`config.mk`:
```
export PLATFORM = asap7
export DESIGN_NAME = snn_layer_serial
export DESIGN_NICKNAME = d
export VERILOG_FILES = /design/src/rtl/snn_layer_serial.sv
export SDC_FILE = /design/constraint.sdc
export NUM_CORES = 1
export LEC_CHECK = 0
export BUFFER_PORTS_ARGS = -buffer_cell BUFx2_ASAP7_75t_R
export CORE_MARGIN = 1.2
export CORE_UTILIZATION = 58
export CORNER = TC
export DETAILED_ROUTE_END_ITERATION = 10
export PLACE_DENSITY = 0.81
export SLEW_MARGIN = 0
export SYNTH_ARGS = -nofsm -noshare
export SYNTH_HDL_FRONTEND = slang
export SYNTH_SLANG_ARGS = --single-unit
```
`constraint.sdc`:
```
# times in ps, capacitances in fF
create_clock -name clk -period 2890 [get_ports clk]
set_input_delay 433.5 -clock clk [delete_from_list [all_inputs] [get_ports clk]]
set_output_delay 433.5 -clock clk [all_outputs]
set_load 1 [all_outputs]
```
`src/rtl/snn_layer_serial.sv`:
```
// Serial spiking layer: NEURONS leaky integrate-and-fire neurons time-multiplexed
// over one datapath, one neuron evaluated per clock, binary +1/-1 synapses.
module snn_layer_serial #(
    parameter int SYNAPSES = 16,
    parameter int NEURONS  = 16,
    parameter int POT_BITS = 8
) (
    input  logic                        clk,
    input  logic                        reset,
    input  logic                        start,
    input  logic                        clear,
    input  logic [SYNAPSES-1:0]         inputs,
    input  logic [NEURONS*SYNAPSES-1:0] weights,
    input  logic [2:0]                  shift,
    input  logic [POT_BITS-2:0]         threshold,
    input  logic                        reset_mode,
    output logic                        busy,
    output logic                        done,
    output logic [NEURONS-1:0]          spikes
);
    localparam int NW = $clog2(NEURONS);
    localparam int CW = $clog2(SYNAPSES + 1);
    localparam int PW = POT_BITS + 1;
    localparam logic signed [PW-1:0] P_MAX = {2'b00, {(POT_BITS-1){1'b1}}};
    localparam logic signed [PW-1:0] P_MIN = {2'b11, {(POT_BITS-1){1'b0}}};

    typedef enum logic {IDLE, RUN} state_t;

    state_t                             state_q, state_d;
    logic [NW-1:0]                      n_q, n_d;
    logic [SYNAPSES-1:0]                in_q, in_d;
    logic [NEURONS-1:0][POT_BITS-1:0]   u_q, u_d;
    logic [NEURONS-1:0]                 stage_q, stage_d;
    logic [NEURONS-1:0]                 spikes_q, spikes_d;
    logic                               busy_q, busy_d;
    logic                               done_q, done_d;

    logic [SYNAPSES-1:0]                w_cur;
    logic [CW-1:0]                      n_pos, n_act;
    logic signed [PW-1:0]               s_sum, u_ext, l_val, p_raw, p_sat, th_ext;
    logic [POT_BITS-1:0]                u_new;
    logic                               fire;

    // Evaluate the neuron selected by n_q: weighted sum, leak, saturate, fire
    always_comb begin
        w_cur = weights[SYNAPSES*int'(n_q) +: SYNAPSES];
        n_pos = '0;
        n_act = '0;
        for (int j = 0; j < SYNAPSES; j++) begin
            n_act = n_act + CW'(in_q[j]);
            n_pos = n_pos + CW'(in_q[j] & w_cur[j]);
        end
        s_sum = $signed(PW'(n_pos) << 1) - $signed(PW'(n_act));
        u_ext = {u_q[n_q][POT_BITS-1], u_q[n_q]};
        if (shift == 3'd0) begin
            l_val = u_ext;
        end else begin
            l_val = u_ext - (u_ext >>> shift);
        end
        p_raw = l_val + s_sum;
        if (p_raw > P_MAX) begin
            p_sat = P_MAX;
        end else if (p_raw < P_MIN) begin
            p_sat = P_MIN;
        end else begin
            p_sat = p_raw;
        end
        th_ext = {2'b00, threshold};
        fire   = (p_sat >= th_ext);
        if (!fire) begin
            u_new = p_sat[POT_BITS-1:0];
        end else if (reset_mode) begin
            u_new = p_sat[POT_BITS-1:0] - {1'b0, threshold};
        end else begin
            u_new = '0;
        end
    end

    // Sequencing: accept start/clear in IDLE, walk neurons in RUN, publish spikes at end
    always_comb begin
        state_d  = state_q;
        n_d      = n_q;
        in_d     = in_q;
        u_d      = u_q;
        stage_d  = stage_q;
        spikes_d = spikes_q;
        busy_d   = busy_q;
        done_d   = 1'b0;
        unique case (state_q)
            IDLE: begin
                if (clear) begin
                    u_d = '0;
                end else if (start) begin
                    in_d    = inputs;
                    n_d     = '0;
                    stage_d = '0;
                    busy_d  = 1'b1;
                    state_d = RUN;
                end
            end
            RUN: begin
                u_d[n_q]     = u_new;
                stage_d[n_q] = fire;
                n_d          = n_q + NW'(1);
                if (n_q == NW'(NEURONS - 1)) begin
                    n_d      = '0;
                    spikes_d = stage_d;
                    busy_d   = 1'b0;
                    done_d   = 1'b1;
                    state_d  = IDLE;
                end
            end
        endcase
    end

    // State registers; reset aborts any timestep in flight
    always_ff @(posedge clk or posedge reset) begin
        if (reset) begin
            state_q  <= IDLE;
            n_q      <= '0;
            in_q     <= '0;
            u_q      <= '0;
            stage_q  <= '0;
            spikes_q <= '0;
            busy_q   <= 1'b0;
            done_q   <= 1'b0;
        end else begin
            state_q  <= state_d;
            n_q      <= n_d;
            in_q     <= in_d;
            u_q      <= u_d;
            stage_q  <= stage_d;
            spikes_q <= spikes_d;
            busy_q   <= busy_d;
            done_q   <= done_d;
        end
    end

    assign busy   = busy_q;
    assign done   = done_q;
    assign spikes = spikes_q;

endmodule

```
* Word-level counts from Yosys, hierarchy flattened
Index checks and enable logic that the tools add are counted.
** Operators by class
- $add $sub $neg :: 35
- Shifts and indexed selects :: 2
- Equality and inequality tests :: 5
- Bitwise logic cells :: 18
- Multiply operators :: 0
- Divide/modulo/power cells :: 0
- Reductions and logical operators :: 6
- Magnitude comparators :: 5
- Multiplexer cells :: 32
** Operator list (count)
- 128-bit one-hot mux with 2 select lines :: 1
- 256-bit by 9-bit variable part select with 16-bit output :: 1
- 128-bit bitwise mux :: 1
- 128-bit 2-to-1 mux :: 1
- 5-bit by 1-bit adder with 5-bit output :: 22
- 8-bit binary-select mux with 4-bit select :: 1
- 8-bit demux with 4-bit select :: 1
- 16-bit 2-to-1 mux :: 2
- 8-bit 2-to-1 mux :: 4
- 16-bit one-hot mux with 2 select lines :: 1
- 9-bit 2-to-1 mux :: 3
- 1-bit AND :: 16
- 16-bit bitwise mux :: 1
- 4-bit 2-to-1 mux :: 3
- 4-bit by 1-bit adder with 5-bit output :: 2
- 9-bit by 7-bit adder with 9-bit output :: 1
- 9-bit by 8-bit greater-or-equal comparator with 1-bit output :: 1
- 9-bit by 8-bit greater-than comparator with 1-bit output, second input constant :: 1
- 9-bit by 8-bit less-than comparator with 1-bit output, second input constant :: 1
- 1-bit 2-to-1 mux :: 9
- 8-bit by 3-bit >>> shifter with 9-bit output :: 1
- 8-bit by 9-bit subtractor with 9-bit output :: 1
- 3-bit by 1-bit adder with 4-bit output :: 2
- 4-bit one-hot mux with 2 select lines :: 1
- other kinds (17) :: 25
** Storage, ports and cells
- Logic and storage cells :: 126
- Flip-flop bits (word level) :: 183
- Memory bits (writable) :: 0
- Bits in latches :: 0
- ROM bits :: 0
- Bits of input ports :: 287
- Memories :: 0

* Logic depth before layout (Yosys ltp)
Gate-level depths: netlist of run 1.
- Depth after elaboration :: 27
- Gate-level depth with buffers :: 63
- Depth with buffers taken out :: 50

* Least setup slack after synthesis of run 1
Ideal clock, no wire load.
- Kind :: in2reg
- Start :: in weights[129]
- End :: reg u_q[99] in the netlist's numbering
- Stages :: 51
- Setup slack :: 664.8 ps
- Arrival time :: 2199.0 ps
- Setup time :: 26.2 ps
- Path through :: NAND2x1 > OA211x2 > OR3x1 > AO21x1 > AOI21x1 > FAx1 > INVx1 > FAx1 > FAx1 > FAx1 > INVx1 > FAx1 > BUFx3 > OR3x1 > OR4x1 > BUFx6f > NAND2x1 > FAx1 > [15 not listed] > AO21x1 > NAND2x1 > FAx1 > NAND2x1 > AND2x2 > OAI21x1 > AO211x2 > AO21x1 > AO222x2 > OA211x2 > OR4x1 > BUFx6f > NAND2x2 > BUFx6f > AOI211x1 > BUFx6f > BUFx12f > OAI21x1
** Between the ends
- Longest elaborated chain between the ends :: 27
** Ends and longest elaborated chain
- start: declaration :: line 13 : input logic [NEURONS*SYNAPSES-1:0] weights,
- 256-bit by 9-bit variable part select with 16-bit output * :: line 46 : w_cur = weights[SYNAPSES*int'(n_q) +: SYNAPSES];
- 1-bit AND * :: line 51 : n_pos = n_pos + CW'(in_q[j] & w_cur[j]);
- 1-bit by 1-bit adder with 2-bit output * :: line 51
- 2-bit by 1-bit adder with 3-bit output * :: line 51
- 3-bit by 1-bit adder with 4-bit output * :: line 51
- 4-bit by 1-bit adder with 5-bit output * :: line 51
- 5-bit by 1-bit adder with 5-bit output * (11 in a row) :: line 51
- 6-bit by 5-bit subtractor with 7-bit output * :: line 53 : s_sum = $signed(PW'(n_pos) << 1) - $signed(PW'(n_act));
- 9-bit by 7-bit adder with 9-bit output * :: line 60 : p_raw = l_val + s_sum;
- 9-bit by 8-bit less-than comparator with 1-bit output :: line 63 : end else if (p_raw < P_MIN) begin
- 9-bit 2-to-1 mux :: line 63
- 9-bit 2-to-1 mux * :: line 61 : if (p_raw > P_MAX) begin
- 8-bit by 7-bit subtractor with 8-bit output :: line 73 : u_new = p_sat[POT_BITS-1:0] - {1'b0, threshold};
- 8-bit 2-to-1 mux :: line 72 : end else if (reset_mode) begin
- 8-bit 2-to-1 mux * :: line 70 : if (!fire) begin
- 128-bit bitwise mux * :: line 102 : u_d[n_q] = u_new;
- 128-bit one-hot mux with 2 select lines * :: line 89 : unique case (state_q)
- end signal: assignment :: line 131 : u_q <= u_d;
- end: declaration :: line 32 : logic [NEURONS-1:0][POT_BITS-1:0] u_q, u_d;
Mark *: on every way between the ends. The rest lies on a longest branch, timed or not.
A chain may end at the register's enable or synchronous reset.

* Worst setup path in the final report of run 1
- Start :: in weights[215]
- End :: reg u_q[43] in the netlist's numbering
** Between the ends
- Longest elaborated chain between the ends :: 21
** Ends and longest elaborated chain (line)
- 256-bit by 9-bit variable part select with 16-bit output * :: 46
- 1-bit AND * :: 51
- 5-bit by 1-bit adder with 5-bit output * (9 in a row) :: 51
- 6-bit by 5-bit subtractor with 7-bit output * :: 53
- 9-bit by 7-bit adder with 9-bit output * :: 60
- 9-bit by 8-bit less-than comparator with 1-bit output :: 63
- 9-bit 2-to-1 mux :: 63
- 9-bit 2-to-1 mux * :: 61
- 8-bit by 7-bit subtractor with 8-bit output :: 73
- 8-bit 2-to-1 mux :: 72
- 8-bit 2-to-1 mux * :: 70
- 128-bit bitwise mux * :: 102
- 128-bit one-hot mux with 2 select lines * :: 89
Marked as above.

==> results of run 1 <==
## final cells by class
| cell class | instances | area, µm² |
|---|---|---|
| Multi-Input combinational cell | 1281 | 134.9 |
| Fill cell | 2096 | 131.6 |
| Sequential cell | 182 | 68.99 |
| Timing Repair Buffer | 320 | 24.14 |
| Inverter | 294 | 12.96 |
| Tie cell | 182 | 7.961 |
| Tap cell | 146 | 4.257 |
| Clock buffer | 19 | 3.645 |
| Clock inverter | 13 | 2.158 |
## final timing paths
check | start | end | slack (ps) | cells after the start
worst max-delay path | weights[215] | u_q[43]$_DFFE_PP0P_ | 356 | 46
worst min-delay path | busy$_DFFE_PP0P_ | busy$_DFFE_PP0P_ | 57 | 1
worst max register to register | n_q[0]$_DFFE_PP0P_ | u_q[43]$_DFFE_PP0P_ | 392 | 48
worst min register to register | busy$_DFFE_PP0P_ | busy$_DFFE_PP0P_ | 57 | 1
max in group asynchronous | reset | u_q[68]$_DFFE_PP0P_ | 2357 | 3
min in group asynchronous | reset | busy$_DFFE_PP0P_ | 350 | 2
## stage by stage
| step | hold WS [ps] | instances | utilization |
|---|---|---|---|
| 2_1_floorplan | 54.77 | 2096 | - |
| 3_3_place_gp | 57.00 | 2404 | 0.6472 |
| 3_5_place_dp | 57.07 | 2404 | 0.6472 |
| 4_1_cts | 57.31 | 2436 | 0.6621 |
| 5_1_grt | 58.27 | 2437 | 0.6632 |
| 6_report | 57.20 | 2437 | 0.6632 |
## critical path, delay by kind of cell
| family | cells | cell delay [ps] |
|---|---|---|
| adders and majority gates | 13 | 1024 |
| and+or+nand+nor | 13 | 491 |
| AOI/OAI and AO/OA | 11 | 354 |
| buffers and inverters | 7 | 194 |
| xor gates and xnor gates | 2 | 79 |
## layer usage
layer / routed length, µm / global-route usage / vias up / share of wire
M3: 3094 / 0.2995 / 1920 / 0.49
M2: 1814 / 0.3113 / 10350 / 0.29
M4: 1108 / 0.06992 / 179 / 0.18
M5: 244 / 0.04341 / 0 / 0.039
M1: - / - / 6980 / -
M6: 0 / 0 / 0 / 0
M7: 0 / 0 / - / 0
## logic make-up (layout without fill, tap and decap cells)
logic type | count (synthesis) | count (layout) | share of synthesized area
xor gates and xnor gates | 23 | 23 | 0.01611
AOI/OAI and AO/OA | 584 | 584 | 0.2895
DFF | 182 | 182 | 0.3001
adders and majority gates | 42 | 42 | 0.03634
and+or+nand+nor | 632 | 632 | 0.2449
buffers and inverters | 451 | 646 | 0.1128
other | 1 | 182 | 0.0001903
## registers in the layout, indices dropped and copies added (netlist names)
register	cells
stage_q	15
busy	1
done	1
n_q	4
u_q	128
spikes	16
in_q	16
state_q	1
## synthesized netlist by cell type (5+ instances only)
master	number	area share
DFFASRHQNx1	182	0.30
BUFx3	15	0.0057
NOR2x1	32	0.012
AOI21x1	22	0.011
OA211x2	185	0.094
BUFx6f	10	0.0063
OR3x1	149	0.057
BUFx2	128	0.041
AND4x1	12	0.0053
OA22x2	5	0.0032
AND2x2	47	0.018
AND3x1	107	0.041
OAI21x1	88	0.045
NAND2x1	243	0.092
OR4x1	13	0.0058
OA33x2	10	0.0063
AO211x2	5	0.0051
AO221x1	7	0.0044
AO21x1	129	0.049
INVx1	290	0.055
AO31x2	7	0.0071
FAx1	39	0.035
XOR2x2	12	0.0084
OAI22x1	16	0.010
OR2x2	16	0.0061
XNOR2x2	10	0.0070
OA21x2	80	0.036
AO21x2	11	0.0049
==> out/metrics.yaml, run 1 <==
routing:
  firstDrtPassIters: 4
  drc: 0
  vias: 19430
  post_drt_wl_per_cell_um: 2.569
  ant_nets: 0
  dr.first_iter.drc_count: 604
  routed_via_density: 7.974
  routed_wl_mm: 6.261
setup_path:
  critical_path_class: "input port to flip-flop"
  required_ps: 2953
  cp-end-kind: "flip-flop"
  slowest_stage: "FAx1"
  cp_data_arrival_time_ps: 2598
  start_kind: "input port"
  worstPathMaxFanout: 19
  slowest_delay_ps: 144
  cp_common_cell: "FAx1"
clock_tree:
  hold_buffers: 0
  cts-htree-levels: 4
  cts-resized-gates: 0
  clk_pin_slew_ps: 19
  cts_buffers: 17
  cts_root_buf: "BUFx4"
  cts_tree: "built"
  insertion_delay_ps: 94
  postCtsSetupBuffers: 0
  clk_path_buf_depth: 2
  cts_sinks: 182
floorplanning:
  die_y_um: 22.31
  die_w_um: 22.31
  core_region_area_um2: 390.6
  floorplan.initialDensity: 0.5885
  die-area_um2: 497.6
  rows: 73
  ios: 305
finish:
  layout_commonest_cell: "BUFx2"
  layout_common_cells: "BUFx2 (305), INVx1 (289), NAND2x1 (243)"
  drive_above_1_share: 0.3309
  antennaDiodeCount: 0
  finalNetCount: 2604
  finalInstanceArea_um2: 259.0
  areaGrowthSynthToFinish_pct: 12.68
synth:
  ys_types: 50
  ys_ff_latch: 182
  ys_warn_count: 1
  avgSynthCellArea_um2: 0.1200
  synthArstFlopShare: 1.000
  synth-main-ff-cell: "DFFASRHQNx1"
  synth_cells: 1915
  seq_area_frac_synth: 0.3001
  syn_area_um2: 229.9
global_route:
  grt_pass1_wl_mm: 9.480
  grt_max_degree: 105
  first_global_vias: 17350
  grt_usage: 0.1478
  grt-ovfl-total: 0
sta:
  setup_viol: 0
  slew_viol_final: 0
  fmax_mhz: 394.6
  tns_ps: 0
  worstMarginPinSlew_ps: 258.8
  slew_headroom: 0.1911
  period_minus_slack_ps: 2534
  hold_viol: 0
  fin_crit_sh: 0.8769
  rsz0062_at_grt: "no"
  fin_skew_ps: 11.50
  fin_ws_ps: 355.7
status:
  status: "complete, no violations"
place:
  gp_congestion: 0.6189
  placement.io_buffers: 304
  placed_area_um2: 252.8
  post-place-ws_ps: 292.6
  hpwl_mm: 4.625
flow_run:
  cap_violations: 0
min_path:
  worstHoldPathType: "flip-flop to flip-flop"
Power of run 1 is not shown: default switching activity piles up to over one toggle a cycle in this logic, so the estimate is an artifact.
==> run 2, diff against run 1 <==
--- a/config.mk
+++ b/config.mk
@@ -8,2 +8,3 @@
 export BUFFER_PORTS_ARGS = -buffer_cell BUFx2_ASAP7_75t_R
+export CORE_ASPECT_RATIO = 0.9
 export CORE_MARGIN = 1.2
--- a/constraint.sdc
+++ b/constraint.sdc
@@ -4,2 +4,2 @@
 set_output_delay 433.5 -clock clk [all_outputs]
-set_load 1 [all_outputs]
+set_load 5 [all_outputs]
==> run 2 against run 1 <==
Against the previous run:
- via count grew 0.39%
- hold slack lost 0.53 ps
- routed wire length is essentially flat
- die area is essentially flat
- critical path type unchanged
- critical endpoint is now u_q[99]$_DFFE_PP0P_
- largest cell class unchanged
- highest routed layer unchanged
==> out/metrics.yaml, run 2 (synthesis gave the netlist of run 1 again) <==
status:
  status: "complete, no violations"
sta:
  hold_viol: 0  # unchanged
  fin_skew_ps: 8.040  # -3.460 ps
  slew_headroom: 0.1554  # -0.03574
  slew_viol_final: 0  # unchanged
  worstMarginPinSlew_ps: 270.3  # +11.44 ps
  fmax_mhz: 394.1  # -0.12%
  fin_crit_sh: 0.8780  # +0.001095
  rsz0062_at_grt: "no"
  period_minus_slack_ps: 2537  # +3.165 ps
  tns_ps: 0  # unchanged
  fin_ws_ps: 352.5  # -3.165 ps
  setup_viol: 0  # unchanged
routing:
  wl_m2_mm: 1.947  # +7.3%
  routed_via_density: 8.031  # +0.72%
  ant_nets: 0  # unchanged
  m3_length_mm: 2.837  # -8.3%
  firstDrtPassIters: 6  # +2
  post_drt_wl_per_cell_um: 2.577  # +0.30%
  dr.first_iter.drc_count: 733  # +21%
  routed-wl-m4_mm: 1.169  # +5.5%
  vias: 19510  # +0.39%
  routed_wl_mm: 6.259  # about the same
  drc: 0  # unchanged
clock_tree:
  cts-htree-levels: 4  # unchanged
  cts_sinks: 182  # unchanged
  clk_path_buf_depth: 2  # unchanged
  insertion_delay_ps: 90  # -4 ps
  cts_tree: "built"
  hold_buffers: 0  # unchanged
  cts-resized-gates: 0  # unchanged
  clk_pin_slew_ps: 20  # about the same
  cts_buffers: 17  # unchanged
  postCtsSetupBuffers: 0  # unchanged
  cts_root_buf: "BUFx4"
setup_path:
  slowest_delay_ps: 143  # about the same
  required_ps: 2949  # -4 ps
  critical_path_class: "input port to flip-flop"
  cp-end-kind: "flip-flop"
  worstPathMaxFanout: 19  # unchanged
  slowest_stage: "FAx1"
  start_kind: "input port"
  cp_data_arrival_time_ps: 2597  # about the same
  cp_common_cell: "FAx1"
place:
  post-place-ws_ps: 302.7  # +10.14 ps
  hpwl_mm: 4.644  # +0.42%
  placement.io_buffers: 304  # unchanged
  dp.cells: 2397  # -0.29%
  gp_congestion: 0.6227  # +0.61%
  placed_area_um2: 252.7  # about the same
finish:
  top_register: "u_q"
  layoutNonFillerInstCount: 2429  # -0.33%
  drive_above_1_share: 0.3309  # unchanged
  areaGrowthSynthToFinish_pct: 12.66  # about the same
  largest_reg_flops: 128  # unchanged
  layout_common_cells: "BUFx2 (304), INVx1 (289), NAND2x1 (243)"
  layout_commonest_cell: "BUFx2"
  finalInstanceArea_um2: 259.0  # about the same
  finalNetCount: 2604  # unchanged
  antennaDiodeCount: 0  # unchanged
floorplanning:
  rows: 69  # -5.5%
  die_y_um: 21.29  # -4.6%
  die_w_um: 23.39  # +4.8%
  ios: 305  # unchanged
  die-area_um2: 497.8  # about the same
  floorplan.initialDensity: 0.5905  # +0.001939
  core_region_area_um2: 389.3  # -0.33%
global_route:
  grt_max_degree: 130  # +24%
  grt_pass1_wl_mm: 9.401  # -0.83%
  first_global_vias: 17170  # -1.1%
  grt_usage: 0.1466  # -0.001174
  grt-ovfl-total: 0  # unchanged
flow_run:
  cap_violations: 0  # unchanged
min_path:
  worstHoldPathType: "flip-flop to flip-flop"
[run 2: cell count changes in the layout (fill, tap and decap cells not counted), sizes merged]
cell	change
CKINVDC	+2
BUF	-2
[run 2: per-stage QoR]
stage	utilization	hold slack [ps]
after CTS	0.6652	57.06
after global placement	0.6490	56.63
final	0.6652	56.67
after floorplan	-	54.77
after detailed placement	0.6490	57.28
after global routing	0.6652	59.90
[run 2: critical path, delay by kind of cell]
kind	cells	cell delay (ps)
buf+inv	7	194
fa+ha+maj	13	1031
xor+xnor	2	68
simple gates	13	502
compound gates	11	346
[run 2: cell type report]
type | count | area [µm²]
tap | 138 | 4.024
fill | 2075 | 130.3
inverter | 294 | 12.96
clock inverter | 15 | 2.960
clock buffer | 17 | 3.368
multi-input combinational | 1281 | 134.9
timing repair buffer | 320 | 23.79
tie | 182 | 7.961
sequential | 182 | 68.99
[run 2: per-layer routing]
layer,GRT usage,part of all wire,up-vias
M5,0.04761,0.049,0
M1,-,-,6979
M2,0.3382,0.31,10250
M4,0.06483,0.19,232
M6,0,0,0
M7,0,0,-
M3,0.2729,0.45,2044
[run 2: final timing paths]
path | from | to | slack [ps] | cells past startpoint
max | weights[7] | u_q[99]$_DFFE_PP0P_ | 353 | 46
min | busy$_DFFE_PP0P_ | busy$_DFFE_PP0P_ | 57 | 1
max reg2reg | n_q[1]$_DFFE_PP0P_ | u_q[99]$_DFFE_PP0P_ | 420 | 46
min reg2reg | busy$_DFFE_PP0P_ | busy$_DFFE_PP0P_ | 57 | 1
max in group asynchronous | reset | spikes[4]$_DFFE_PP0P_ | 2348 | 3
min in group asynchronous | reset | u_q[57]$_DFFE_PP0P_ | 361 | 2
Power of run 2 is left out for the same reason.
==> run 3, diff against run 2 <==
- CORE_UTILIZATION: 58 -> 53
- PLACE_DENSITY: 0.81 -> 0.78
- TNS_END_PERCENT: not set -> 30
- clock period: 2890 -> 2050 ps (I/O delays scaled with it)
==> run 3 against run 2 <==
Against the previous run:
- clock skew is 2.1 ps higher
- hold slack lost 0.087 ps
- register-to-register slack worse by 310 ps
- first-iteration DRC count fell by 13%
- core utilization decreased by 4.3 points
- critical endpoint is now u_q[88]$_DFFE_PP0P_
- sequential share of layout area is 0.55 points lower
==> out/metrics.yaml, run 3 (synthesis gave the netlist of run 1 again) <==
sta:
  worstMarginPinSlew_ps: 217.0  # -53.23 ps
  slew_viol_final: 0  # unchanged
  setup_viol: 0  # unchanged
  slew_headroom: 0.3218  # +0.1664
  fin_ws_ps: 65.66  # -286.8 ps
  hold-worst-slack_ps: 56.58  # -0.08670 ps
  fin_crit_sh: 0.9680
  hold_viol: 0  # unchanged
  rsz0062_at_grt: "no"
  period_minus_slack_ps: 1984
  fin_skew_ps: 10.10  # +2.057 ps
  fmax_mhz: 503.9
min_path:
  worstHoldPathType: "flip-flop to flip-flop"
  min_from: "spikes[1]$_DFFE_PP0P_"
  min_to: "spikes[1]$_DFFE_PP0P_"
  min_delay_path_depth: 1  # unchanged
clock_tree:
  cts-resized-gates: 0  # unchanged
  cts_tree: "built"
  hold_buffers: 0  # unchanged
  cts_buffers: 17  # unchanged
  clk_pin_slew_ps: 17  # -3 ps
  insertion_delay_ps: 84  # -6 ps
  cts_sinks: 182  # unchanged
  clk_path_buf_depth: 2  # unchanged
  cts-htree-levels: 4  # unchanged
  cts_root_buf: "BUFx8"
routing:
  drc: 0  # unchanged
  routed-wl-m4_mm: 1.152  # -1.5%
  routed_via_density: 7.988  # -0.54%
  dr.first_iter.drc_count: 639  # -13%
  post_drt_wl_per_cell_um: 2.632  # +2.2%
  vias: 19640  # +0.65%
  ant_nets: 0  # unchanged
  wl_m2_mm: 1.998  # +2.6%
  m3_length_mm: 3.041  # +7.2%
  firstDrtPassIters: 5  # -1
  routed_wl_mm: 6.470  # +3.4%
global_route:
  grt_usage: 0.1413  # -0.005287
  grt_max_degree: 138  # +6.2%
  first_global_vias: 17460  # +1.7%
  grt_pass1_wl_mm: 9.702  # +3.2%
  grt-ovfl-total: 0  # unchanged
place:
  placement.io_buffers: 304  # unchanged
  placed_area_um2: 254.3  # +0.67%
  hpwl_mm: 4.818  # +3.8%
  post-place-ws_ps: -110.4  # -413.1 ps
  gp_congestion: 0.6166  # -0.98%
floorplanning:
  rows: 72  # +4.3%
  die_y_um: 22.16  # +4.1%
  floorplan.initialDensity: 0.5407  # -0.04975
  die-area_um2: 539.6  # +8.4%
  core_region_area_um2: 425.2  # +9.2%
  ios: 305  # unchanged
  die_w_um: 24.35  # +4.1%
finish:
  finalInstanceArea_um2: 264.5  # +2.1%
  finalNetCount: 2627  # +0.88%
  fillCellCount: 2235  # +7.7%
  layout_commonest_cell: "BUFx2"
  utilization: 0.6221  # -0.04312
  layout_common_cells: "BUFx2 (305), INVx1 (289), NAND2x1 (242)"
  top_register: "u_q"
  largest_reg_flops: 128  # unchanged
  areaGrowthSynthToFinish_pct: 15.05
  drive_above_1_share: 0.3379  # +0.007083
  antennaDiodeCount: 0  # unchanged
setup_path:
  r2r_slack_ps: 115  # -305 ps
  required_ps: 2099  # -850 ps
  regToRegEndpoint: "u_q[88]$_DFFE_PP0P_"
  worstRegToRegCells: 51  # +11%
  slowest_delay_ps: 79  # -65 ps
  r2r_start: "n_q[1]$_DFFE_PP0P_"
  cp_data_arrival_time_ps: 2034  # -563 ps
  cp_common_cell: "FAx1"
  start_kind: "input port"
  critical_path_class: "input port to flip-flop"
  worstPathMaxFanout: 16  # -3
  slowest_stage: "FAx1"
  cp-end-kind: "flip-flop"
  startpoint: "weights[149]"
flow_run:
  cap_violations: 0  # unchanged
status:
  status: "complete, no violations"
==> run 3: changes by cell type in the layout (fill, tap and decap cells not counted), moves of 2 or more <==
cell and delta:
BUFx10 -14, BUFx16f +16, BUFx24 +2, BUFx3 +18, BUFx6f +2, INVx5 -2
==> run 3: repair_timing <==
item	CTS	global route
pin swaps	2	4
setup buffers	3	4
setup endpoints to repair	112	118
==> run 3: through the flow <==
step / std cells / setup TNS, ps
floorplan: 2096 / 0
global placement: 2417 / -5740
detailed placement: 2417 / -11390
CTS: 2452 / 0
global route: 2458 / 0
finish: 2458 / 0
==> run 3: layer usage <==
metal  GRT usage  up-vias
M1             -     7026
M2        0.3171    10450
M3        0.2729     1913
M7             0        -
M4       0.06539      245
M6      0.001037        2
M5       0.04000        4
==> run 3: worst max-delay path, delay by kind of cell <==
family | cells | cell delay, ps
buf+inv | 9 | 188
xor+xnor | 2 | 67
compound gates | 11 | 371
fa+ha+maj | 12 | 594
simple gates | 16 | 484
==> run 3: layout make-up <==
type                       count  area (µm²)  share of cell area
multi-input combinational   1281       135.0              0.5104
sequential                   182       68.99              0.2609
timing repair buffer         343       26.74              0.1011
inverter                     294       12.96             0.04901
tie                          182       7.961             0.03010
clock buffer                  19       5.584             0.02111
tap                          144       4.199             0.01588
clock inverter                13       3.062             0.01158
==> run 3: how the worst max path moves through the flow <==
stage	slack [ps]	cells past startpoint	end
6_report	66	50	u_q[88]$_DFFE_PP0P_
5_1_grt	3	52	u_q[91]$_DFFE_PP0P_
4_1_cts	25	50	u_q[91]$_DFFE_PP0P_
3_5_place_dp	-110	46	u_q[43]$_DFFE_PP0P_
3_3_place_gp	-64	46	u_q[59]$_DFFE_PP0P_
2_1_floorplan	0.03	53	u_q[99]$_DFFE_PP0P_
Power of run 3 is left out for the same reason.
